[src/rtl/clock_sequencer.sv]
// Drives the clock generator ENABLE: post-reset warm-up, then free-run, fixed-length burst or single step.
// All outputs are registered; STATE exposes the FSM for debug and checkers.
module clock_sequencer #(
  parameter int CNT_W  = 8,
  parameter int WARMUP = 4,
  parameter int CYC_W  = 16
) (
  input  logic             CLOCK,
  input  logic             nRESET,
  input  logic             RUN,
  input  logic             HALT,
  input  logic             STEP,
  input  logic             BURST_START,
  input  logic [CNT_W-1:0] BURST_LEN,
  output logic             ENABLE,
  output logic             BUSY,
  output logic             DONE,
  output logic             READY,
  output logic [2:0]       STATE,
  output logic [CYC_W-1:0] CYCLES
);

  typedef enum logic [2:0] {
    S_WARM  = 3'd0,
    S_IDLE  = 3'd1,
    S_RUN   = 3'd2,
    S_BURST = 3'd3,
    S_STEP  = 3'd4
  } state_t;

  localparam int WARM_W = (WARMUP > 1) ? $clog2(WARMUP) : 1;

  state_t             state_q, state_d;
  logic [CNT_W-1:0]   cnt_q, cnt_d;
  logic [WARM_W-1:0]  warm_q, warm_d;
  logic               enable_q, enable_d;
  logic               done_q, done_d;
  logic               ready_q, ready_d;
  logic [CYC_W-1:0]   cycles_q, cycles_d;
  logic               warm_last;

  // WARMUP of 0 or 1 both leave WARM on the first edge after release.
  assign warm_last = (WARMUP <= 1) || (warm_q == WARM_W'(WARMUP - 1));

  // Commands are single-cycle pulses (RUN is a level) sampled only in IDLE,
  // except RUN/HALT which are also watched in RUN and HALT in BURST.
  // Nothing is queued: a pulse not acted on in its sampling cycle is lost.
  always_comb begin
    state_d  = state_q;
    cnt_d    = cnt_q;
    warm_d   = warm_q;
    done_d   = 1'b0;
    ready_d  = ready_q;
    cycles_d = cycles_q;

    if (enable_q && (cycles_q != {CYC_W{1'b1}})) begin
      cycles_d = cycles_q + 1'b1;
    end

    case (state_q)
      S_WARM: begin
        if (warm_last) begin
          state_d = S_IDLE;
          ready_d = 1'b1;
        end else begin
          warm_d = warm_q + 1'b1;
        end
      end
      S_IDLE: begin
        if (HALT) begin
          state_d = S_IDLE;
        end else if (STEP) begin
          state_d = S_STEP;
        end else if (BURST_START) begin
          if (BURST_LEN == '0) begin
            // Zero-length burst completes at once; merged if a DONE is already showing.
            done_d = ~done_q;
          end else begin
            state_d = S_BURST;
            cnt_d   = BURST_LEN;
          end
        end else if (RUN) begin
          state_d = S_RUN;
        end
      end
      S_RUN: begin
        if (!RUN || HALT) begin
          state_d = S_IDLE;
        end
      end
      S_BURST: begin
        if (HALT) begin
          state_d = S_IDLE;
          cnt_d   = '0;
        end else if (cnt_q == CNT_W'(1)) begin
          state_d = S_IDLE;
          cnt_d   = '0;
          done_d  = 1'b1;
        end else begin
          cnt_d = cnt_q - 1'b1;
        end
      end
      S_STEP: begin
        state_d = S_IDLE;
        done_d  = 1'b1;
      end
      default: begin
        state_d = S_WARM;
      end
    endcase

    enable_d = (state_d == S_RUN) || (state_d == S_BURST) || (state_d == S_STEP);
  end

  always_ff @(posedge CLOCK or negedge nRESET) begin
    if (!nRESET) begin
      state_q  <= S_WARM;
      cnt_q    <= '0;
      warm_q   <= '0;
      enable_q <= 1'b0;
      done_q   <= 1'b0;
      ready_q  <= 1'b0;
      cycles_q <= '0;
    end else begin
      state_q  <= state_d;
      cnt_q    <= cnt_d;
      warm_q   <= warm_d;
      enable_q <= enable_d;
      done_q   <= done_d;
      ready_q  <= ready_d;
      cycles_q <= cycles_d;
    end
  end

  assign ENABLE = enable_q;
  assign BUSY   = enable_q;
  assign DONE   = done_q;
  assign READY  = ready_q;
  assign STATE  = state_q;
  assign CYCLES = cycles_q;

endmodule

[config.mk]
export PLATFORM = ihp-sg13g2
export DESIGN_NAME = clock_sequencer
export DESIGN_NICKNAME = d
export VERILOG_FILES = /design/src/rtl/clock_sequencer.sv
export SDC_FILE = /design/constraint.sdc
export NUM_CORES = 1
export LEC_CHECK = 0
export BUFFER_PORTS_ARGS = -buffer_cell sg13g2_buf_4
export CORE_ASPECT_RATIO = 1.2
export CORE_MARGIN = 17
export CORE_UTILIZATION = 35
export DETAILED_ROUTE_END_ITERATION = 6
export SYNTH_ARGS = -nofsm -noshare
export SYNTH_HDL_FRONTEND = slang
export SYNTH_SLANG_ARGS = --single-unit
[constraint.sdc]
create_clock -name CLOCK -period 2.4 [get_ports CLOCK]
set_clock_uncertainty 0.2 [all_clocks]
set_input_delay 0.24 -clock CLOCK [delete_from_list [all_inputs] [get_ports CLOCK]]
set_output_delay 0.24 -clock CLOCK [all_outputs]
set_load 0.02 [all_outputs]
==> metrics.txt, run 1 <==
cell mode on critical path=o21ai_1; post-route cell area=3651 um2; syn avg cell area=16.81 um2; Metal3 wire len=2255 um; register area=1568 um2; antenna diode count=0; Slew Limit Fails=0; # rows=26; DR vias/cell=6.070; Detail Route Antenna Nets=0; slowest CP cell=dlygate4sd3_1; post-synthesis sequential area ratio=0.5269; critical path required time=2.29 ns; Non-Filler Instances=227; Final period util=0.6793; Hold Path Class=input pin to async pin; final wirelength=5389 um; Synth warnings=1; CTS tree=done; fill cell total of the finished layout=519; DIE WIDTH=118.2 um; vias in the first global route=1506; CP Buf/Inv Count=3; crit-path cells=dlygate4sd3_1, buf_4, nor4_1, nand2_1, a21oi_2, buf_1, o21ai_1, o21ai_1; worst-margin pin slew=0.3042 ns; Worst setup EP type=register; WL Metal2=3077 um; sum of negative setup slack=0 ns; tap cell count=0; DRC violations left=0; H-tree depth=3; Leak Pwr=0.3016 uW; number of setup buffers added after CTS=0; Synth Flop Type=dfrbpq_1; placed inst area=3487 um2; CTS max path bufs=2; quantity of gates resized following cts=0; syn_nets=191; total power divided by cell area=446.3 nW/um2; DRT Pass-1 Iters=4; min Tclk post-route=1.630 ns; CTS Root Cell=buf_4; Rel. slew slack=0.8787; CP max stage delay=0.36 ns; critical path class=input pin to register; synth top area cells=dfrbpq_1 (53%), o21ai_1 (5.5%), a21oi_1 (5.2%), nor2_1 (4.9%), and2_1 (2.7%); Die Y=135.0 um; vias=1378; Max Freq=613.4 MHz; largest net degree at the start of global routing=9; number of clock sinks=32; IO Count=37; Yosys top cell area share=0.5269; starting density of the core=0.3625; initial drt markers=89; GR Overflow Total=0; Metal4 WL=57 um; CP delay by family, top=buffers and inverters; # nets final=243; WP data arrival=1.52 ns; Clock Pin Slew Worst Setup and Hold Paths=0.03 ns; GRT Util Overall=0.05183; core area=8208 um2; Worst IR Drop VDD=1876 uV; Final Hold Viols=0; CP startpoint kind=input pin; initial antenna violation count=0; layout cell share with drive strength beyond 1=0.2379; global-route wire length before repair=9057 um; Detail Placement HPWL=4302 um; DR WL/cell=23.74 um; area grow syn2layout=22.68%; cells after synthesis=177; Synth Register Bits=32; dpl cells=216; Max Cap Viol=0; post-synthesis cell area=2976 um2; final setup fails=0; max-fanout violation count=0; CP max FO=8; Yosys top cell by area=dfrbpq_1; multi-input gate area in the final layout=1290 um2; RSZ-0062 raised after global routing=false; PortBufs=36; routability cong.=0.4718; reg2reg start=BUSY$_DFF_PN0_; die area=15950 um2; R2R cell count=5; status=complete, no violations; number of buffers created by CTS=9; reg-to-reg setup timing slack=1.01 ns; Clock Latency Late Sink=0.22 ns; worst flop-to-flop path endpoint=CYCLES[13]$_DFFE_PN0P_; Distinct cells, synth=29
[worst max path at each step]
stage / startpoint / end / cells after the start
finish: BURST_LEN[5] / cnt_q[2]$_DFFE_PN0P_ / 8
global placement: HALT / cnt_q[2]$_DFFE_PN0P_ / 7
detailed placement: HALT / cnt_q[2]$_DFFE_PN0P_ / 7
CTS: BURST_LEN[5] / cnt_q[2]$_DFFE_PN0P_ / 8
floorplan: STATE[2]$_DFF_PN0_ / cnt_q[6]$_DFFE_PN0P_ / 6
global route: BURST_LEN[5] / cnt_q[4]$_DFFE_PN0P_ / 8
[report_power, final]
group,switching [uW],internal [uW]
Sequential,84.8,901
Combinational,213,182
Clock,112,137
Total,410,1220
[area by class of cell]
class                      count  share of cell area
sequential                    32              0.4294
multi-input combinational    131              0.3534
timing repair buffer          46              0.1680
clock buffer                   9             0.03579
inverter                       9             0.01342
[timing repair]
action,in CTS,in global routing
endpoints found under the setup margin,0,0
hold buffers,2,0
endpoints found under the hold margin,2,0
[state kept, by name, indices dropped and copies added (netlist names)]
register and count:
BUSY 1, CYCLES 16, DONE 1, READY 1, STATE 3, cnt_q 8
warm_q 2
[through the flow]
| step | hold WS, ns | worst slack [ns] | power (uW) | utilization |
|---|---|---|---|---|
| 2_1_floorplan | 0.07081 | 1.089 | 1223 | - |
| 3_3_place_gp | 0.08000 | 0.9422 | 1386 | 0.4248 |
| 3_5_place_dp | 0.08263 | 0.9099 | 1390 | 0.4248 |
| 4_1_cts | 0.03186 | 0.7897 | 1645 | 0.4447 |
| 5_1_grt | 0.01760 | 0.6984 | 1736 | 0.4447 |
| 6_report | 0.03783 | 0.7697 | 1629 | 0.4447 |
[per-layer routing]
| layer | track usage | up-vias | share of wire |
|---|---|---|---|
| Metal5 | 0 | - | 0 |
| Metal4 | 0.0003048 | 0 | 0.011 |
| Metal3 | 0.07485 | 17 | 0.42 |
| Metal2 | 0.1414 | 612 | 0.57 |
| Metal1 | - | 749 | - |
[cell usage after synthesis (3+ instances only)]
cell / n
nor3_1: 9
nor2b_1: 5
nand3_1: 3
a21oi_1: 17
o21ai_1: 18
nand2_1: 6
a21o_1: 4
or2_1: 3
or2_2: 4
mux2_1: 4
buf_1: 3
nor2_1: 20
and2_1: 9
a22oi_1: 7
inv_1: 9
nand2b_1: 3
nand4_1: 3
dfrbpq_1: 32
[placed cells by master, fill, tap and decap left out, types with 4 or more instances in the layout]
cell type and instances:
or2_2 4, nor2_1 20, nor3_1 9, nor2b_1 5, o21ai_1 18, a22oi_1 7
mux2_1 4, nand2_1 6, inv_1 9, and2_1 9, a21oi_1 17, a21o_1 4
buf_1 8, dfrbpq_1 32, buf_4 45
[cell families after synthesis]
family	after synthesis	synth area share
AND/OR/NAND/NOR	77	0.2403
flip-flops	32	0.5269
multiplexers	4	0.02439
XOR/XNOR	2	0.009757
buffers and inverters	14	0.03964
AO/OA/AOI/OAI	48	0.1591
No activity file was read; power rests on OpenSTA's default activity.
==> run 2, diff against run 1 <==
--- a/config.mk
+++ b/config.mk
@@ -5,6 +5,7 @@
 export SDC_FILE = /design/constraint.sdc
 export NUM_CORES = 1
 export LEC_CHECK = 0
+export ABC_AREA = 1
 export BUFFER_PORTS_ARGS = -buffer_cell sg13g2_buf_4
 export CORE_ASPECT_RATIO = 1.2
 export CORE_MARGIN = 17
==> constraint.sdc (replaced) <==
create_clock -name CLOCK -period 1.38 [get_ports CLOCK]
set_clock_uncertainty 0.2 [all_clocks]
set_input_delay 0.138 -clock CLOCK [delete_from_list [all_inputs] [get_ports CLOCK]]
set_output_delay 0.138 -clock CLOCK [all_outputs]
set_load 0.02 [all_outputs]
==> run 2 against run 1 <==
The run now ends with setup timing unresolved. Critical path type is now register to register. Count of clock-buffer cells in the layout increased by 6. Combinational power increased by 150%. Design area increased by 28%. Critical endpoint is now CYCLES[5]$_DFFE_PN0P_. Largest power group unchanged. Highest routed layer unchanged. Flip-flop and latch count unchanged. Global-route usage increased by 0.72 points. Non-clock buffer count increased by 58. Register-to-register slack got worse by 1.2 ns.
==> metrics.txt, run 2 <==
Synth warnings=1 (unchanged); Synth Register Bits=32 (unchanged); PortBufs=36 (unchanged); CTS Root Cell=buf_4 (unchanged); GR Overflow Total=0 (unchanged); commonest non-fill, non-tap cell in the layout=buf_1 (was buf_4); fill cell total of the finished layout=540 (was 519); total power divided by cell area=666.0 nW/um2 (was 446.3 nW/um2); DRT Pass-1 Iters=4 (unchanged); final wirelength=6940 um (was 5389 um); cells after synthesis=230 (was 177); CP max FO=7 (was 8); placed inst area=4104 um2 (was 3487 um2); area grow syn2layout=42.91% (was 22.68%); Synth Flop Type=dfrbpq_1 (unchanged); critical path required time=1.28 ns (was 2.29 ns); CP startpoint kind=register (was input pin); R2R cell count=11 (was 5); hold slack=0.04461 ns (was 0.03783 ns); initial drt markers=128 (was 89); global-route wire length before repair=11250 um (was 9057 um); starting density of the core=0.3655 (was 0.3625); failing checks=setup timing; worst-margin pin slew=0.2480 ns (was 0.3042 ns); Max Cap Viol=0 (unchanged); DR vias/cell=5.426 (was 6.070); post-synthesis cell area=3277 um2 (was 2976 um2); Yosys top cell by area=dfrbpq_1 (unchanged); CTS max path bufs=2 (unchanged); reg2reg start=CYCLES[0]$_DFFE_PN0P_ (was BUSY$_DFF_PN0_); Hold Path Class=input pin to register (was input pin to async pin); Detail Route Antenna Nets=0 (unchanged); # rows=27 (was 26); Distinct cells, synth=25 (was 29); syn avg cell area=14.25 um2 (was 16.81 um2); Die Y=140.0 um (was 135.0 um); DRC violations left=0 (unchanged); vias in the first global route=1892 (was 1506); die area=17130 um2 (was 15950 um2); Yosys top cell area share=0.4784 (was 0.5269); Detail Placement HPWL=5112 um (was 4302 um); count leader, synth=nand2_1 (was dfrbpq_1); max-fanout violation count=0 (unchanged); DR WL/cell=20.23 um (was 23.74 um); Leak Pwr=0.2939 uW (was 0.3016 uW); Critical Path End=CYCLES[5]$_DFFE_PN0P_ (was cnt_q[2]$_DFFE_PN0P_); WP data arrival=1.51 ns (was 1.52 ns); vias=1861 (was 1378); Final Hold Viols=0 (unchanged); synth top area cells=dfrbpq_1 (48%), nand2_1 (9.7%), nand3_1 (6.4%), inv_1 (5.1%), o21ai_1 (4.2%) (was dfrbpq_1 (53%), o21ai_1 (5.5%), a21oi_1 (5.2%), nor2_1 (4.9%), and2_1 (2.7%)); H-tree depth=3 (unchanged); commonest non-fill, non-tap cells in the layout=buf_1 (55), buf_4 (46), dfrbpq_1 (30), nand2_1 (27), inv_1 (26) (was buf_4 (45), dfrbpq_1 (32), nor2_1 (20), o21ai_1 (18), a21oi_1 (17)); min Tclk post-route=1.602 ns; Rel. slew slack=0.9011 (was 0.8787); Clock Pin Slew Worst Setup and Hold Paths=0.04 ns (was 0.03 ns); final setup margin=-0.2223 ns (was 0.7697 ns); Worst IR Drop VDD=4436 uV (was 1876 uV); DIE WIDTH=122.3 um (was 118.2 um); max FFs per register=16 (unchanged); layout cell share with drive strength beyond 1=0.2624 (was 0.2379); sum of negative setup slack=-3.281 ns (was 0 ns); worst flop-to-flop path endpoint=CYCLES[5]$_DFFE_PN0P_ (was CYCLES[13]$_DFFE_PN0P_); Max Freq=624.1 MHz; core area=8965 um2 (was 8208 um2); tap cell count=0 (unchanged); initial antenna violation count=0 (unchanged); status=finished with violations (was complete, no violations); syn_nets=244 (was 191); antenna diode count=0 (unchanged); post-route cell area=4683 um2 (was 3651 um2); RSZ-0062 raised after global routing=true (was false); reg-to-reg setup timing slack=-0.22 ns (was 1.01 ns); Clock Latency Late Sink=0.22 ns (about the same); number of buffers created by CTS=9 (unchanged); IO Count=37 (unchanged); # nets final=353 (was 243); Worst setup EP type=register (unchanged); Slew Limit Fails=0 (unchanged); Tot Pwr=3119 uW (was 1629 uW); most instantiated cells after synthesis=nand2_1 (44), dfrbpq_1 (32), inv_1 (31) (was dfrbpq_1 (32), nor2_1 (20), o21ai_1 (18)); post-synthesis sequential area ratio=0.4784 (was 0.5269); Worst setup startpoint=CYCLES[0]$_DFFE_PN0P_ (was BURST_LEN[5]); Core Util, Final=0.5224 (was 0.4447); routability cong.=0.4848 (was 0.4718); largest net degree at the start of global routing=9 (unchanged); CTS tree=done (unchanged); GRT Util Overall=0.05905 (was 0.05183); critical path class=register to register (was input pin to register); final setup fails=16 (was 0); number of clock sinks=32 (unchanged); Final period util=1.161
## run 2: cell count changes in the layout (fill, tap and decap cells not counted), sizes merged, moves of 7 or more
cell,before,now
buf,53,106
nand2,6,47
inv,9,31
nand3,3,23
dlygate4sd3,2,13
and2,9,1
nor2,22,15
or2,7,0
## run 2: cells by family (layout without fill, tap and decap cells)
kind of cell / after synthesis / count (layout) / synth area share
compound gates: 32 / 32 / 0.09188
xor+xnor: 8 / 8 / 0.03544
buf+inv: 37 / 150 / 0.07475
flops: 32 / 32 / 0.4784
simple gates: 121 / 121 / 0.3195
## run 2: report_power, final
part,total [uW],switching [uW],internal (uW)
Combinational,968,534,433
Clock,525,238,287
Sequential,1630,91.9,1530
Total,3120,864,2260
## run 2: layout make-up
cell class	instances	area, um2	area share
Clock buffer	15	174.2	0.03719
Inverter	31	181.4	0.03874
Multi-Input combinational cell	161	1577	0.3367
Sequential cell	32	1571	0.3355
Timing Repair Buffer	104	1179	0.2518
## run 2: per-stage QoR
stage	cells	setup slack (ns)
finish	343	-0.2223
global route	343	-0.3718
CTS	339	-0.2140
detailed placement	304	-0.2560
global placement	304	-0.1963
floorplan	230	-0.4914
## run 2: routing by layer
layer,share of wire,wire (um),track usage,up-vias
Metal3,0.40,2772,0.08601,43
Metal1,-,-,-,1002
Metal4,0.029,199,0,0
Metal2,0.57,3967,0.1569,816
Metal5,0,0,0,-
## run 2: how the worst min path moves through the flow
stage                                     from              endpoint  slack, ns  cells past startpoint
after CTS                         BURST_LEN[3]        DONE$_DFF_PN0_       0.04                      5
after floorplan                         nRESET        BUSY$_DFF_PN0_       0.04                      0
after detailed placement     READY$_DFFE_PN0P_     READY$_DFFE_PN0P_       0.08                      1
after global placement    cnt_q[2]$_DFFE_PN0P_  cnt_q[2]$_DFFE_PN0P_       0.08                      2
after global routing              BURST_LEN[3]        DONE$_DFF_PN0_       0.05                      5
final                             BURST_LEN[3]        DONE$_DFF_PN0_       0.04                      5
## run 2: critical path, stage by stage, from the launching register on
cell,delay (ns)
dfrbpq_2,0.19
nand2_2,0.07
nor3_2,0.08
nand4_1,0.15
nor3_2,0.11
nand3_1,0.13
nor3_2,0.12
nand3_1,0.15
nand2_2,0.09
buf_8,0.10
nand2_1,0.05
nand2_1,0.04
## run 2: repair_timing
item | CTS | global route
setup buffers | 7 | 4
endpoints found under the hold margin | 16 | 0
pin swaps | 8 | 5
gates resized for setup | 12 | 18
hold buffers | 13 | 0
setup endpoints to repair | 16 | 23
==> run 3, diff against run 2 <==
--- a/config.mk
+++ b/config.mk
@@ -11,6 +11,7 @@
 export CORE_MARGIN = 17
 export CORE_UTILIZATION = 35
 export DETAILED_ROUTE_END_ITERATION = 6
+export SKIP_LAST_GASP = 1
 export SYNTH_ARGS = -nofsm -noshare
 export SYNTH_HDL_FRONTEND = slang
 export SYNTH_SLANG_ARGS = --single-unit
==> run 3 against run 2 <==
The flow still finishes with violations (setup timing). Global-route usage about the same. Flip-flop and latch count unchanged. Hold slack is essentially flat. Fmax is 0.17% lower. Wire length is essentially flat. Clock power is essentially flat. Power hardly changed. Count of clock-buffer cells in the layout stayed put.
==> metrics.txt, run 3 (synthesized netlist as in run 2, its figures left out) <==
tap cell count=0 (unchanged); die area=17130 um2 (unchanged); Int Power=2255 uW (about the same); Worst IR Drop VDD=4442 uV (was 4436 uV); Metal3 usage=0.08601 (unchanged); total power divided by cell area=666.2 nW/um2 (was 666.0 nW/um2); clock power share=0.168 (about the same); Die Y=140.0 um (unchanged); routability cong.=0.4848 (unchanged); Detail Placement HPWL=5112 um (unchanged); initial antenna violation count=0 (unchanged); worst-margin pin slew=0.2480 ns (unchanged); CP startpoint kind=register (unchanged); commonest non-fill, non-tap cells in the layout=buf_1 (55), buf_4 (46), dfrbpq_1 (30), nand2_1 (27), inv_1 (26) (unchanged); Detail Route Antenna Nets=0 (unchanged); DRC violations left=0 (unchanged); multi-input gate area in the final layout=1577 um2 (unchanged); core area=8965 um2 (unchanged); Place WS=-0.2560 ns (unchanged); commonest non-fill, non-tap cell in the layout=buf_1 (unchanged); max FFs per register=16 (unchanged); final wirelength=6944 um (was 6940 um); GR Overflow Total=0 (unchanged); WP data arrival=1.51 ns (about the same); failing checks=setup timing (unchanged); min Tclk post-route=1.605 ns (was 1.602 ns); Leak Pwr=0.2939 uW (unchanged); fill cell total of the finished layout=540 (unchanged); Hold Crit Start=BURST_LEN[3] (unchanged); Core Util, Final=0.5224 (unchanged); CP max FO=7 (unchanged); final setup fails=16 (unchanged); Gate power share=0.310 (about the same); switch share=0.2771 (was 0.2769); CTS tree=done (unchanged); # nets final=353 (unchanged); Seq pwr share=0.521 (about the same); vias=1852 (was 1861); PortBufs=36 (unchanged); hold slack=0.04462 ns (was 0.04461 ns); Switch Pwr=864.3 uW (was 863.6 uW); CTS Root Cell=buf_4 (unchanged); DRT Pass-1 Iters=4 (unchanged); sum of negative setup slack=-3.339 ns (was -3.281 ns); CTS max path bufs=2 (unchanged); critical path required time=1.28 ns (about the same); area grow syn2layout=42.91% (unchanged); H-tree depth=3 (unchanged); IO Count=37 (unchanged); critical path class=register to register (unchanged); Hold Path Depth=5 (unchanged); initial drt markers=116 (was 128); reg-to-reg setup timing slack=-0.22 ns (about the same); Clock Pin Slew Worst Setup and Hold Paths=0.04 ns (about the same); number of buffers created by CTS=9 (unchanged); GRT Metal4 Usage=0 (unchanged); Metal2 Track Usage GR=0.1564 (was 0.1569); Max Cap Viol=0 (unchanged); GRT Util Overall=0.05893 (was 0.05905); reg2reg start=CYCLES[0]$_DFFE_PN0P_ (unchanged); antenna diode count=0 (unchanged); largest net degree at the start of global routing=9 (unchanged); DR vias/cell=5.399 (was 5.426); worst flop-to-flop path endpoint=CYCLES[5]$_DFFE_PN0P_ (unchanged); global-route wire length before repair=11240 um (was 11250 um); register area=1571 um2 (unchanged); Slew Limit Fails=0 (unchanged); number of clock sinks=32 (unchanged); layout cell share with drive strength beyond 1=0.2624 (unchanged); R2R cell count=11 (unchanged); GRT Max-Usage Layer=Metal2 (unchanged); vias in the first global route=1888 (was 1892); DIE WIDTH=122.3 um (unchanged); status=finished with violations (unchanged); Clock Latency Late Sink=0.22 ns (about the same); RSZ-0062 raised after global routing=true (unchanged); Max Freq=623.1 MHz (was 624.1 MHz); # rows=27 (unchanged); Hold Path Class=input pin to register (unchanged); final setup margin=-0.2250 ns (was -0.2223 ns); max-fanout violation count=0 (unchanged); DR WL/cell=20.24 um (was 20.23 um); Min-Delay Endpoint=DONE$_DFF_PN0_ (unchanged); Rel. slew slack=0.9011 (unchanged); Final period util=1.163 (was 1.161); starting density of the core=0.3655 (unchanged); Final Hold Viols=0 (unchanged); Worst setup EP type=register (unchanged)
==> run 3: cell counts in the layout (fill, tap and decap cells not counted) <==
No cell type changed its count.
==> run 3: worst max path at each step <==
stage | slack (ns) | depth (start not counted) | from | end
after CTS | -0.21 | 11 | CYCLES[0]$_DFFE_PN0P_ | CYCLES[6]$_DFFE_PN0P_
after floorplan | -0.49 | 12 | CYCLES[0]$_DFFE_PN0P_ | CYCLES[4]$_DFFE_PN0P_
after global placement | -0.20 | 10 | CYCLES[1]$_DFFE_PN0P_ | CYCLES[10]$_DFFE_PN0P_
after global routing | -0.37 | 11 | CYCLES[0]$_DFFE_PN0P_ | CYCLES[5]$_DFFE_PN0P_
final | -0.22 | 11 | CYCLES[0]$_DFFE_PN0P_ | CYCLES[5]$_DFFE_PN0P_
after detailed placement | -0.26 | 10 | CYCLES[1]$_DFFE_PN0P_ | CYCLES[10]$_DFFE_PN0P_
==> run 3: cell type report <==
class	count	share of cell area
clock buffers	15	0.03719
inverters	31	0.03874
multi-input cells	161	0.3367
flip-flops and latches	32	0.3355
repair buffers	104	0.2518
==> run 3: timing repair <==
item | CTS | global route
endpoints found under the setup margin | 16 | 23
pin swaps | 8 | 5
hold buffers | 13 | 0
hold endpoints to repair | 16 | 0
gates resized for setup | 10 | 20
setup buffers | 7 | 4
==> run 3: through the flow <==
| step | area, um2 | power, uW | cells |
|---|---|---|---|
| after floorplan | 3299 | 2110 | 230 |
| after global placement | 4104 | 2487 | 304 |
| after detailed placement | 4104 | 2503 | 304 |
| after CTS | 4574 | 3081 | 339 |
| after global routing | 4683 | 3301 | 343 |
| final | 4683 | 3120 | 343 |
==> run 3: routing by layer <==
metal   wire length [um]  up-vias  share of wire
Metal1                 -     1002              -
Metal2              3985      811           0.57
Metal3              2775       39           0.40
Metal4               183        0          0.026
Metal5                 0        -              0
==> run 3: critical path, cell delays in order (launching register included) <==
cell and delay [ns]:
dfrbpq_2 0.19, nand2_2 0.07, nor3_2 0.08, nand4_1 0.15, nor3_2 0.11, nand3_1 0.13
nor3_2 0.12, nand3_1 0.15, nand2_2 0.09, buf_8 0.10, nand2_1 0.05, nand2_1 0.04
==> run 3: power by group through the flow <==
stage	Sequential (uW)	Clock, uW	Combinational [uW]
after detailed placement	1630	0	875
after CTS	1610	543	925
after global routing	1640	582	1080
after global placement	1620	0	866
final	1630	525	968
after floorplan	1690	0	417
